==> config.mk <==
export PLATFORM = ihp-sg13g2
export DESIGN_NAME = rr_mux8_arbiter_flat
export DESIGN_NICKNAME = d
export VERILOG_FILES = /design/src/rtl/rr_mux8_arbiter_pkg.sv /design/src/rtl/rr_mux8_arbiter_if.sv /design/src/rtl/rr_mux8_arbiter_pick.sv /design/src/rtl/rr_mux8_arbiter.sv /design/src/flat_wrapper.sv
export SDC_FILE = /design/constraint.sdc
export NUM_CORES = 1
export LEC_CHECK = 0
export BUFFER_PORTS_ARGS = -buffer_cell sg13g2_buf_2
export CELL_PAD_IN_SITES_DETAIL_PLACEMENT = 0
export CELL_PAD_IN_SITES_GLOBAL_PLACEMENT = 1
export CORE_MARGIN = 20
export CORE_UTILIZATION = 40
export CTS_BUF_LIST = sg13g2_buf_16
export CTS_CLUSTER_DIAMETER = 60
export DETAILED_ROUTE_END_ITERATION = 8
export GPL_TIMING_DRIVEN = 0
export PLACE_DENSITY = 0.93
export SLEW_MARGIN = 20
export SYNTH_ARGS = -nofsm -noshare
export SYNTH_HDL_FRONTEND = slang
export SYNTH_HIERARCHICAL = 1
export SYNTH_SLANG_ARGS = --single-unit
==> constraint.sdc <==
create_clock -name clk -period 2.9 [get_ports clk]
set_input_delay 0.58 -clock clk [delete_from_list [all_inputs] [get_ports clk]]
set_output_delay 0.58 -clock clk [all_outputs]
set_load 0.01 [all_outputs]
==> src/rtl/rr_mux8_arbiter_pkg.sv <==
// Shared types and constants for the 8-way round-robin packet arbiter.
package mux_arb_pkg;

  localparam int N_REQ = 8;
  localparam int SEL_W = 3;

  typedef enum logic {
    IDLE = 1'b0,
    BUSY = 1'b1
  } state_e;

endpackage

==> src/rtl/rr_mux8_arbiter_if.sv <==
// Requester-side and sink-side signals of the arbiter, bundled as one port.
interface rr_mux8_arbiter_if
  import mux_arb_pkg::*;
#(
  parameter int DW = 8
);

  logic                   en;
  logic [N_REQ-1:0]       req;
  logic [N_REQ*DW-1:0]    data;
  logic [N_REQ-1:0]       last;
  logic [N_REQ-1:0]       ack;
  logic [N_REQ-1:0]       gnt;
  logic [SEL_W-1:0]       sel;
  logic                   busy;
  logic                   out_valid;
  logic [DW-1:0]          out_data;
  logic                   out_last;
  logic                   out_ready;

  // The arbiter itself.
  modport slave (
    input  en, req, data, last, out_ready,
    output ack, gnt, sel, busy, out_valid, out_data, out_last
  );

  // Sources plus sink, as seen from outside the arbiter.
  modport master (
    output en, req, data, last, out_ready,
    input  ack, gnt, sel, busy, out_valid, out_data, out_last
  );

endinterface

==> src/rtl/rr_mux8_arbiter_pick.sv <==
// Round-robin pick: first set request at or after ptr, wrapping 7 -> 0.
module rr_pick8
  import mux_arb_pkg::*;
(
  input  logic [N_REQ-1:0] req,
  input  logic [SEL_W-1:0] ptr,
  output logic             found,
  output logic [SEL_W-1:0] idx
);

  logic [2*N_REQ-1:0] dbl;
  logic [N_REQ-1:0]   rot;
  logic [SEL_W-1:0]   off;

  // Rotate so ptr lands on bit 0, find lowest set bit, then rotate back.
  always_comb begin
    dbl   = {req, req} >> ptr;
    rot   = dbl[N_REQ-1:0];
    found = |rot;
    off   = '0;
    for (int i = N_REQ - 1; i >= 0; i--) begin
      if (rot[i]) off = SEL_W'(i);
    end
    idx = off + ptr;
  end

endmodule

==> src/rtl/rr_mux8_arbiter.sv <==
// 8-way round-robin arbiter holding a grant for a whole packet and
// steering the granted requester onto a single valid/ready sink.
module rr_mux8_arbiter
  import mux_arb_pkg::*;
#(
  parameter int DW = 8
) (
  input logic              clk,
  input logic              rst,
  rr_mux8_arbiter_if.slave bus
);

  state_e            state_q, state_d;
  logic [SEL_W-1:0]  ptr_q, sel_q;
  logic [N_REQ-1:0]  gnt_q;
  logic              busy_q;

  logic              found;
  logic [SEL_W-1:0]  pick_idx;
  logic              start, done;

  logic              valid_c, last_c;
  logic [DW-1:0]     data_c;
  logic [N_REQ-1:0]  ack_c;

  rr_pick8 u_pick (
    .req   (bus.req),
    .ptr   (ptr_q),
    .found (found),
    .idx   (pick_idx)
  );

  assign start = (state_q == IDLE) && bus.en && found;
  assign done  = valid_c && bus.out_ready && last_c;

  // State register.
  always_ff @(posedge clk or posedge rst) begin
    if (rst) state_q <= IDLE;
    else     state_q <= state_d;
  end

  // Next state: leave IDLE on a pick, return only when a last beat is taken.
  always_comb begin
    state_d = state_q;
    case (state_q)
      IDLE:    if (start) state_d = BUSY;
      BUSY:    if (done)  state_d = IDLE;
      default: state_d = IDLE;
    endcase
  end

  // Sink-side outputs and ack decode; everything is quiet outside BUSY.
  always_comb begin
    valid_c = 1'b0;
    last_c  = 1'b0;
    data_c  = '0;
    ack_c   = '0;
    if (state_q == BUSY) begin
      valid_c = bus.req[sel_q];
      last_c  = bus.last[sel_q];
      data_c  = bus.data[sel_q*DW +: DW];
      ack_c   = gnt_q & {N_REQ{valid_c & bus.out_ready}};
    end
  end

  // Grant bookkeeping: capture the pick on entry, advance ptr past the
  // finished requester on exit. sel keeps its last value while idle.
  always_ff @(posedge clk or posedge rst) begin
    if (rst) begin
      ptr_q  <= '0;
      sel_q  <= '0;
      gnt_q  <= '0;
      busy_q <= 1'b0;
    end else if (start) begin
      sel_q  <= pick_idx;
      gnt_q  <= N_REQ'(1) << pick_idx;
      busy_q <= 1'b1;
    end else if (done) begin
      ptr_q  <= sel_q + SEL_W'(1);
      gnt_q  <= '0;
      busy_q <= 1'b0;
    end
  end

  assign bus.out_valid = valid_c;
  assign bus.out_last  = last_c;
  assign bus.out_data  = data_c;
  assign bus.ack       = ack_c;
  assign bus.gnt       = gnt_q;
  assign bus.sel       = sel_q;
  assign bus.busy      = busy_q;

endmodule

==> src/flat_wrapper.sv <==
// flat-port wrapper written by rule: the top's interface ports become plain ports
module rr_mux8_arbiter_flat import mux_arb_pkg::*;
#(
  parameter int DW = 8
)
  (clk, rst, bus_en, bus_req, bus_data, bus_last, bus_out_ready, bus_ack, bus_gnt, bus_sel, bus_busy, bus_out_valid, bus_out_data, bus_out_last);
  rr_mux8_arbiter_if #(.DW(DW)) bus_i ();
  input logic clk;
  input logic rst;
  input wire logic [$bits(bus_i.en)-1:0] bus_en;
  input wire logic [$bits(bus_i.req)-1:0] bus_req;
  input wire logic [$bits(bus_i.data)-1:0] bus_data;
  input wire logic [$bits(bus_i.last)-1:0] bus_last;
  input wire logic [$bits(bus_i.out_ready)-1:0] bus_out_ready;
  output wire logic [$bits(bus_i.ack)-1:0] bus_ack;
  output wire logic [$bits(bus_i.gnt)-1:0] bus_gnt;
  output wire logic [$bits(bus_i.sel)-1:0] bus_sel;
  output wire logic [$bits(bus_i.busy)-1:0] bus_busy;
  output wire logic [$bits(bus_i.out_valid)-1:0] bus_out_valid;
  output wire logic [$bits(bus_i.out_data)-1:0] bus_out_data;
  output wire logic [$bits(bus_i.out_last)-1:0] bus_out_last;
  assign bus_i.en = bus_en;
  assign bus_i.req = bus_req;
  assign bus_i.data = bus_data;
  assign bus_i.last = bus_last;
  assign bus_i.out_ready = bus_out_ready;
  assign bus_ack = bus_i.ack;
  assign bus_gnt = bus_i.gnt;
  assign bus_sel = bus_i.sel;
  assign bus_busy = bus_i.busy;
  assign bus_out_valid = bus_i.out_valid;
  assign bus_out_data = bus_i.out_data;
  assign bus_out_last = bus_i.out_last;
  rr_mux8_arbiter #(.DW(DW)) u_core (.clk(clk), .rst(rst), .bus(bus_i));
endmodule
==> run_results.csv, run 1 <==
group,metric,value,unit
route,wl_per_cell,28.4,um
route,metal2_length,5.38,mm
cts,numCtsBuffers,5,
cts,clock_path_buffers,2,
cts,hold_buffers,0,
sta,max_freq,390,MHz
route,remaining_drc_errors,0,
route,drt.antenna.violating_nets,0,
synth,ys_top_cells_by_count,"nand2_1, o21ai_1, mux4_1, a21oi_1",
synth,synth_comb_area_leader,"multiplexers",
cts,htree_levels,2,
sta,worst-slew-pin-transition,393,ps
route,viasPerCell,5.91,
sta,finalClockSkew,0.768,ps
route,metal4_length,196,um
grt,grt_pass1_wl,16.7,mm
power_and_ir_drop,peakVddDrop,4.07,mV
sta,slew_violations,0,
sta,finalSetupViolCount,0,
floorplanning,coreArea,0.00921,mm2
floorplanning,num_rows,25,
synth,synth_top_area_frac,0.209,
sta,rsz0062_at_grt,"false",
cts,clk_pin_slew,20,ps
finish,layout-drive-gt1-share,0.365,
floorplanning,nWellTaps,0,
synth,synth-compound-area-share,0.141,
finish,final_cell_area,0.00521,mm2
critical_path,crit_type,"flip-flop to flip-flop",
critical_path,critPathCaptureType,"flip-flop",
power_and_ir_drop,internal-power,0.00153,W
route,wirelength,10.9,mm
grt,grt-ovfl-total,0,
synth,post-synth-top-area-cell,"mux4_1",
sta,finalHoldViolCount,0,
route,dr.pass1.iters,4,
cts,cts_sinks,16,
place,finalWeightedCongestion,0.653,
sta,period_needed,2560,ps
sta,drv_fanout,0,
synth,netlist_instances,248,
job,maxCapViolations,0,
synth,yosysWarnings,5,
route,drt-initial-drc-count,160,
power_and_ir_drop,switching_power,0.000831,W
power_and_ir_drop,p_per_area,453,mW/mm2
grt,grt_max_degree,9,
power_and_ir_drop,p_leak,290,nW
synth,synth_xor_area_frac,0.0190,
sta,relSlewSlack,0.843,
cts,cts.repair.resized,0,
power_and_ir_drop,seqPwrFrac,0.202,
synth,synth.most_common_cell,"nand2_1",
finish,area_delta_synth_final,36.2,%
outcome,outcome,"finished, final reports clean",
critical_path,arrival,2560,ps
floorplanning,dieArea,0.0190,mm2
power_and_ir_drop,p_clk_frac,0.137,
sta,tns,0,ps
power_and_ir_drop,share_comb_of_total_power,0.661,
finish,n_fill_cell,516,
route,vias,2270,
finish,post-route-util,0.565,
finish,nNetsFinal,470,
grt,antenna_found_initial,0,
synth,synth_area,0.00382,mm2
sta,period_share,0.883,
floorplanning,die_w,138,um
cts,tritoncts,"built",
floorplanning,die_y,138,um
synth,seq_area_frac_synth,0.205,
cts,clk-insertion-delay-late,130,ps
critical_path,required,2900,ps
place,place_area,0.00498,mm2
synth,avgSynthCellArea,15.4,um2
floorplanning,io_pins,114,
grt,grt_use_total,0.0772,
place,port_buffers,113,
synth,yosys.area_share.simple,0.231,
worst_hold_path,hp-class,"flip-flop to flip-flop",
floorplanning,start_util,0.415,
synth,synth_cell_type_count,35,
critical_path,cp-start-kind,"flip-flop",
finish,antenna_cells,0,
synth,synth_fp_nets,332,
power_and_ir_drop,switching_share,0.353,
cts,postCtsSetupRepairBufs,0,
critical_path,cp_max_fo,8,
grt,grt_pass1_vias,2446,
synth,synth_ff_type,"dfrbpq_1",
cts,clockRootBuffer,"buf_16",
synth,ys_ff_latch,16,
route,wl_metal3,5.34,mm
place,dpl.hpwl,9.36,mm
synth,synthMuxAreaShare,0.282,
synth,synth_area_leaders,"mux4_1, dfrbpq_1, nand2_1, mux2_1, o21ai_1",
-- cell usage in the layout (no fill, tap or decap), types with 12 or more instances in the layout --
cell type    n
a21oi_1     17
and2_1      15
buf_1       24
buf_2      116
dfrbpq_1    16
inv_1       16
mux2_1      12
mux4_1      21
nand2_1     37
o21ai_1     23
-- final cells by class --
class	count	area, um2	share of cell area
plain buffers	19	367	0.0704
clock buffers	5	227	0.0436
inverters	18	102	0.0195
multi-input cells	195	2570	0.494
flip-flops and latches	16	784	0.151
repair buffers	131	1160	0.222
-- flip-flops by register name (all words and copies together), names as in the netlist --
register and cells:
u_core/bus.sel 3, u_core/bus.gnt 8, u_core/state_q 1, u_core/bus.busy 1, u_core/ptr_q 3
-- through the flow --
| step | hold slack (ps) | worst slack (ps) | cells | power, W |
|---|---|---|---|---|
| 6_report | 302 | 338 | 384 | 0.00236 |
| 5_1_grt | 319 | 126 | 384 | 0.00249 |
| 4_1_cts | 305 | 346 | 384 | 0.00236 |
| 3_5_place_dp | 299 | 372 | 379 | 0.00203 |
| 3_3_place_gp | 291 | 546 | 361 | 0.00197 |
| 2_1_floorplan | 301 | 951 | 248 | 0.00161 |
-- power groups by stage --
stage          combinational, W  sequential [W]  clock (W)
6_report                0.00156        0.000476   0.000322
5_1_grt                 0.00167        0.000486   0.000332
4_1_cts                 0.00156        0.000479   0.000325
3_5_place_dp            0.00155        0.000479          0
3_3_place_gp            0.00149        0.000477          0
2_1_floorplan           0.00113        0.000480          0
-- path summary, 6_finish.rpt --
path                       slack, ps                           from  depth (start not counted)                            end
min in group asynchronous        900                            rst                          3    u_core/ptr_q[0]$_DFFE_PP0P_
min                              300  u_core/bus.gnt[7]$_DFFE_PP0P_                          2  u_core/bus.gnt[7]$_DFFE_PP0P_
min reg2reg                      300  u_core/bus.gnt[7]$_DFFE_PP0P_                          2  u_core/bus.gnt[7]$_DFFE_PP0P_
max reg2reg                      340    u_core/ptr_q[1]$_DFFE_PP0P_                         14  u_core/bus.gnt[3]$_DFFE_PP0P_
max in group asynchronous       1970                            rst                          3  u_core/bus.gnt[3]$_DFFE_PP0P_
max                              340    u_core/ptr_q[1]$_DFFE_PP0P_                         14  u_core/bus.gnt[3]$_DFFE_PP0P_
-- cell families (layout without fill, tap and decap cells) --
| logic type | after synthesis | in the layout |
|---|---|---|
| AO/OA/AOI/OAI | 54 | 54 |
| XOR/XNOR | 5 | 5 |
| buffers and inverters | 37 | 173 |
| flip-flops | 16 | 16 |
| multiplexers | 36 | 36 |
| AND/OR/NAND/NOR | 100 | 100 |
-- metal layers --
metal,track usage,part of all wire,up-vias
Metal1,-,-,1199
Metal2,0.182,0.49,1030
Metal3,0.132,0.49,41
Metal5,0,0,-
Metal4,0,0.018,0
-- critical path: stages, from the launching register on --
cell	delay, ps
dfrbpq_1	220
buf_16	100
buf_1	200
buf_16	130
buf_1	190
buf_4	160
buf_1	170
mux2_1	170
a21oi_1	40
a221oi_1	260
xnor2_1	160
xnor2_1	270
nor2b_1	190
nand3_1	120
o21ai_1	60
Power figures use the tool's default switching activity.
==> run 2, diff against run 1 <==
--- a/config.mk
+++ b/config.mk
@@ -8,6 +8,7 @@
 export BUFFER_PORTS_ARGS = -buffer_cell sg13g2_buf_2
 export CELL_PAD_IN_SITES_DETAIL_PLACEMENT = 0
 export CELL_PAD_IN_SITES_GLOBAL_PLACEMENT = 1
+export CORE_ASPECT_RATIO = 0.5
 export CORE_MARGIN = 20
 export CORE_UTILIZATION = 40
 export CTS_BUF_LIST = sg13g2_buf_16
==> run 2 against run 1 <==
Sequential power about the same. Sequential share of layout area unchanged. Critical endpoint is now bus_out_data[2]. Register-to-register slack better by 110 ps. Non-clock buffer count unchanged. Power up 0.12%. Critical path type is now flip-flop to output pin. Routed wire length up 1.6%. Clock skew about the same.
==> run_results.csv, run 2 (same netlist as run 1, synthesis figures left out) <==
group,metric,value,unit
floorplanning,coreArea,0.00885,mm2
power_and_ir_drop,share_comb_of_total_power,0.660,
finish,antenna_cells,0,
cts,cts_sinks,16,
sta,relSlewSlack,0.842,
route,dr.pass1.iters,4,
sta,worst-slew-pin-transition,397,ps
sta,finalClockSkew,0.937,ps
outcome,outcome,"finished, final reports clean",
place,finalWeightedCongestion,0.626,
sta,max_freq,392,MHz
power_and_ir_drop,power,0.00236,W
worst_hold_path,hp-class,"flip-flop to flip-flop",
critical_path,critPathCaptureType,"output pin",
critical_path,cp-start-kind,"flip-flop",
floorplanning,start_util,0.432,
cts,clock_path_buffers,2,
finish,final_cell_mix,"buf_2, nand2_1, buf_1",
cts,clk_pin_slew,20,ps
route,wl_per_cell,28.9,um
route,drt-initial-drc-count,130,
critical_path,arrival,1970,ps
cts,hold_buffers,0,
cts,htree_levels,2,
finish,n_fill_cell,476,
cts,numCtsBuffers,5,
route,vias,2319,
power_and_ir_drop,p_leak,272,nW
floorplanning,io_pins,114,
floorplanning,num_rows,17,
sta,setup_slack,352,ps
grt,grt_max_degree,9,
place,dpl_worst_slack,477,ps
critical_path,crit_type,"flip-flop to output pin",
finish,largest_register_ff_count,8,
grt,antenna_found_initial,0,
floorplanning,nWellTaps,0,
cts,postCtsSetupRepairBufs,0,
grt,grt_use_total,0.0762,
finish,post-route-util,0.588,
critical_path,r2r_cells,16,
sta,finalHoldViolCount,0,
floorplanning,die_w,178,um
critical_path,cp_max_fo,8,
place,dpl.hpwl,9.59,mm
grt,grt_pass1_vias,2452,
sta,rsz0062_at_grt,"false",
power_and_ir_drop,switching_share,0.353,
place,port_buffers,113,
cts,clockRootBuffer,"buf_16",
critical_path,required,2320,ps
worst_hold_path,holdPathStages,2,
floorplanning,die_y,109,um
cts,clk-insertion-delay-late,130,ps
sta,finalSetupViolCount,0,
sta,period_needed,2550,ps
cts,tritoncts,"built",
power_and_ir_drop,internal-power,0.00153,W
grt,grt-ovfl-total,0,
job,maxCapViolations,0,
route,drt.antenna.violating_nets,0,
sta,tns,0,ps
finish,layout-drive-gt1-share,0.365,
finish,nNetsFinal,470,
power_and_ir_drop,switching_power,0.000833,W
route,viasPerCell,6.04,
power_and_ir_drop,peakVddDrop,3.93,mV
finish,final_common_cell,"buf_2",
power_and_ir_drop,p_clk_frac,0.137,
grt,grt_pass1_wl,17.2,mm
sta,drv_fanout,0,
power_and_ir_drop,p_per_area,453,mW/mm2
power_and_ir_drop,seqPwrFrac,0.203,
finish,area_delta_synth_final,36.2,%
sta,slew_violations,0,
sta,period_share,0.879,
route,remaining_drc_errors,0,
cts,cts.repair.resized,0,
route,wirelength,11.1,mm
floorplanning,dieArea,0.0195,mm2
sta,whs,299,ps
## run 2: cell counts in the layout (fill, tap and decap cells not counted)
No cell type changed its count.
## run 2: cell type report
class / instances / area [um2] / share of cell area
repair buffers: 131 / 1160 / 0.222
plain buffers: 19 / 367 / 0.0704
inverters: 18 / 102 / 0.0195
multi-input cells: 195 / 2570 / 0.494
flip-flops and latches: 16 / 784 / 0.151
clock buffers: 5 / 227 / 0.0436
## run 2: worst paths after layout
check	end	from	slack [ps]
setup / recovery	bus_out_data[2]	u_core/bus.sel[0]$_DFFE_PP0P_	350
hold / removal	u_core/bus.gnt[3]$_DFFE_PP0P_	u_core/bus.gnt[3]$_DFFE_PP0P_	300
setup reg to reg	u_core/bus.gnt[5]$_DFFE_PP0P_	u_core/ptr_q[1]$_DFFE_PP0P_	450
hold reg to reg	u_core/bus.gnt[3]$_DFFE_PP0P_	u_core/bus.gnt[3]$_DFFE_PP0P_	300
max in group asynchronous	u_core/ptr_q[0]$_DFFE_PP0P_	rst	1660
min in group asynchronous	u_core/bus.gnt[6]$_DFFE_PP0P_	rst	690
## run 2: layer usage
| metal | vias up | GRT usage | part of all wire | wire, um |
|---|---|---|---|---|
| Metal5 | - | 0 | 0 | 0 |
| Metal4 | 0 | 0 | 0.026 | 289 |
| Metal3 | 64 | 0.116 | 0.43 | 4760 |
| Metal2 | 1056 | 0.198 | 0.55 | 6050 |
| Metal1 | 1199 | - | - | - |
## run 2: critical path, cell delays in order, from the launching register on
cell	delay, ps
dfrbpq_1	220
buf_16	110
buf_4	100
buf_1	310
buf_4	210
buf_1	330
mux4_1	320
nand2_1	50
a21oi_1	80
buf_2	100
## run 2: per-stage QoR
step	cells	area (um2)
after floorplan	248	3820
final	384	5210
after detailed placement	379	4980
after CTS	384	5210
after global placement	361	4850
after global routing	384	5210
## run 2: power by group through the flow
stage / registers, W / logic (W) / clock network (W)
floorplan: 0.000480 / 0.00113 / 0
global placement: 0.000477 / 0.00147 / 0
detailed placement: 0.000482 / 0.00155 / 0
CTS: 0.000481 / 0.00155 / 0.000326
global route: 0.000487 / 0.00168 / 0.000334
finish: 0.000479 / 0.00156 / 0.000324
==> run 3, diff against run 2 <==
--- a/config.mk
+++ b/config.mk
@@ -5,17 +5,17 @@
 export SDC_FILE = /design/constraint.sdc
 export NUM_CORES = 1
 export LEC_CHECK = 0
-export BUFFER_PORTS_ARGS = -buffer_cell sg13g2_buf_2
-export CELL_PAD_IN_SITES_DETAIL_PLACEMENT = 0
-export CELL_PAD_IN_SITES_GLOBAL_PLACEMENT = 1
+export CELL_PAD_IN_SITES_DETAIL_PLACEMENT = 2
+export CELL_PAD_IN_SITES_GLOBAL_PLACEMENT = 2
 export CORE_ASPECT_RATIO = 0.5
 export CORE_MARGIN = 20
-export CORE_UTILIZATION = 40
+export CORE_UTILIZATION = 39
 export CTS_BUF_LIST = sg13g2_buf_16
 export CTS_CLUSTER_DIAMETER = 60
 export DETAILED_ROUTE_END_ITERATION = 8
+export DONT_BUFFER_PORTS = 1
 export GPL_TIMING_DRIVEN = 0
-export PLACE_DENSITY = 0.93
+export PLACE_DENSITY = 0.87
 export SLEW_MARGIN = 20
 export SYNTH_ARGS = -nofsm -noshare
 export SYNTH_HDL_FRONTEND = slang
==> constraint.sdc (replaced) <==
create_clock -name clk -period 2.7 [get_ports clk]
set_input_delay 0.54 -clock clk [delete_from_list [all_inputs] [get_ports clk]]
set_output_delay 0.54 -clock clk [all_outputs]
set_load 0.01 [all_outputs]
==> run 3 against run 2 <==
Largest power group unchanged. Register-to-register slack got worse by 200 ps. Largest cell class unchanged. Count of clock-buffer cells in the layout unchanged. Combinational power up 4%. Global-route usage is 0.26 points higher. Non-clock buffer count fell by 107. Clock power increased by 9.6%. Setup slack lost 110 ps. Routed wire length is 10% higher. Flip-flop and latch count unchanged.
==> run_results.csv, run 3 (same netlist as run 1, synthesis figures left out) <==
group,metric,value,unit
power_and_ir_drop,switching_power,0.000960,W
critical_path,r2r_cells,14,
critical_path,crit_chain,"buf_16 > buf_2 > buf_16 > buf_1 > nand3b_1 > o21ai_1 > or4_1 > a221oi_1 > xnor2_1 > xnor2_1 > buf_1 > nor2b_1 > nand3_1 > o21ai_1",
finish,area_delta_synth_final,10.5,%
cts,clock_path_buffers,2,
floorplanning,nWellTaps,0,
finish,final_cell_mix,"nand2_1, buf_1, o21ai_1",
critical_path,required,2700,ps
grt,grt_pass1_wl,17.4,mm
place,dpl.hpwl,9.70,mm
sta,finalHoldViolCount,0,
route,drt-initial-drc-count,125,
place,finalWeightedCongestion,0.705,
critical_path,crit_type,"flip-flop to flip-flop",
cts,htree_levels,2,
floorplanning,num_rows,17,
sta,finalClockSkew,1.51,ps
route,vias,2020,
finish,n_fill_cell,590,
cts,clk_pin_slew,20,ps
power_and_ir_drop,share_comb_of_total_power,0.646,
critical_path,arrival,2460,ps
floorplanning,die_w,180,um
power_and_ir_drop,p_leak,317,nW
sta,max_freq,407,MHz
power_and_ir_drop,internal-power,0.00157,W
finish,layout-drive-gt1-share,0.101,
cts,tritoncts,"built",
grt,grt_use_total,0.0788,
critical_path,cp_max_fo,8,
route,drt.antenna.violating_nets,0,
place,port_buffers,0,
route,wirelength,12.2,mm
floorplanning,start_util,0.426,
place,dp.cells,265,
outcome,outcome,"finished, final reports clean",
cts,numCtsBuffers,5,
sta,tns,0,ps
critical_path,regToRegSetupSlack,250,ps
finish,final_cells,277,
sta,worst-slew-pin-transition,361,ps
sta,slew_violations,0,
grt,grt_pass1_vias,2185,
cts,cts_sinks,16,
sta,finalSetupViolCount,0,
finish,nNetsFinal,363,
critical_path,cp-start-kind,"flip-flop",
finish,post-route-util,0.471,
job,maxCapViolations,0,
floorplanning,coreArea,0.00898,mm2
route,dr.pass1.iters,4,
finish,final_cell_area,0.00423,mm2
sta,setup_slack,245,ps
sta,rsz0062_at_grt,"false",
critical_path,cp_slowest_stage_delay,320,ps
critical_path,cpMaxStageDelayCell,"a221oi_1",
grt,antenna_found_initial,0,
sta,drv_fanout,0,
sta,period_share,0.909,
power_and_ir_drop,switching_share,0.380,
cts,clockRootBuffer,"buf_16",
floorplanning,dieArea,0.0198,mm2
floorplanning,io_pins,114,
grt,grt_max_degree,10,
power_and_ir_drop,seqPwrFrac,0.213,
critical_path,critPathCaptureType,"flip-flop",
finish,final_common_cell,"nand2_1",
floorplanning,die_y,110,um
critical_path,r2r_start,"u_core/ptr_q[1]$_DFFE_PP0P_",
place,place_area,0.00395,mm2
cts,clk-insertion-delay-late,130,ps
grt,grt-ovfl-total,0,
sta,relSlewSlack,0.856,
route,wl_per_cell,44.2,um
worst_hold_path,min_from,"u_core/bus.busy$_DFFE_PP0P_",
worst_hold_path,hp-class,"flip-flop to flip-flop",
route,remaining_drc_errors,0,
place,dpl_worst_slack,159,ps
critical_path,worst_r2r_endpoint,"u_core/bus.gnt[5]$_DFFE_PP0P_",
finish,largest_register_ff_count,8,
power_and_ir_drop,p_per_area,598,mW/mm2
finish,antenna_cells,0,
worst_hold_path,hold_path_end,"u_core/bus.busy$_DFFE_PP0P_",
route,viasPerCell,7.29,
worst_hold_path,holdPathStages,2,
cts,hold_buffers,0,
power_and_ir_drop,peakVddDrop,4.53,mV
power_and_ir_drop,p_clk_frac,0.141,
sta,period_needed,2450,ps
-- run 3: cell types whose count changed in the layout (fill, tap and decap cells not counted) --
cell / before / now
buf_1: 24 / 29
buf_2: 116 / 4
-- run 3: layer usage --
| layer | track usage | wire (um) | part of all wire | vias up |
|---|---|---|---|---|
| Metal5 | 0 | 0 | 0 | - |
| Metal4 | 0.00414 | 313 | 0.026 | 0 |
| Metal3 | 0.127 | 5730 | 0.47 | 42 |
| Metal2 | 0.193 | 6200 | 0.51 | 993 |
| Metal1 | - | - | - | 985 |
-- run 3: worst max-delay path by stage --
| stage | from | endpoint | slack [ps] | depth (start not counted) |
|---|---|---|---|---|
| global placement | bus_req[3] | u_core/bus.gnt[5]$_DFFE_PP0P_ | 520 | 10 |
| CTS | u_core/ptr_q[1]$_DFFE_PP0P_ | u_core/bus.gnt[5]$_DFFE_PP0P_ | 110 | 14 |
| floorplan | bus_req[3] | u_core/bus.gnt[5]$_DFFE_PP0P_ | 790 | 10 |
| finish | u_core/ptr_q[1]$_DFFE_PP0P_ | u_core/bus.gnt[5]$_DFFE_PP0P_ | 250 | 14 |
| detailed placement | u_core/ptr_q[1]$_DFFE_PP0P_ | u_core/bus.gnt[5]$_DFFE_PP0P_ | 160 | 14 |
| global route | u_core/ptr_q[1]$_DFFE_PP0P_ | u_core/bus.gnt[3]$_DFFE_PP0P_ | 70 | 17 |
-- run 3: cell type report --
class | instances | area, um2 | share of cell area
Buffer | 19 | 367 | 0.0867
Clock buffer | 5 | 227 | 0.0537
Multi-Input combinational cell | 195 | 2570 | 0.608
Inverter | 18 | 102 | 0.0240
Timing Repair Buffer | 24 | 176 | 0.0416
Sequential cell | 16 | 784 | 0.185
-- run 3: power groups by stage --
stage          Sequential (W)  Clock [W]  Combinational [W]
2_1_floorplan        0.000516          0            0.00122
3_3_place_gp         0.000541          0            0.00141
3_5_place_dp         0.000545          0            0.00152
4_1_cts              0.000545   0.000358            0.00155
5_1_grt              0.000552   0.000367            0.00176
6_report             0.000539   0.000355            0.00163
-- run 3: worst max-delay path, delay by kind of cell (launching register included) --
kind                   cells  cell delay [ps]
buffers and inverters      5              690
AND/OR/NAND/NOR            4              610
AO/OA/AOI/OAI              3              430
XOR/XNOR                   2              370
flip-flops                 1              230
-- run 3: through the flow --
step,total power [W],hold WS (ps)
2_1_floorplan,0.00173,301
3_3_place_gp,0.00195,331
4_1_cts,0.00246,339
3_5_place_dp,0.00207,331
5_1_grt,0.00267,353
6_report,0.00253,330
-- run 3: repair_timing --
action                     CTS  global route
setup endpoints to repair    0             5
resized for setup            0             1
setup buffers                0             7
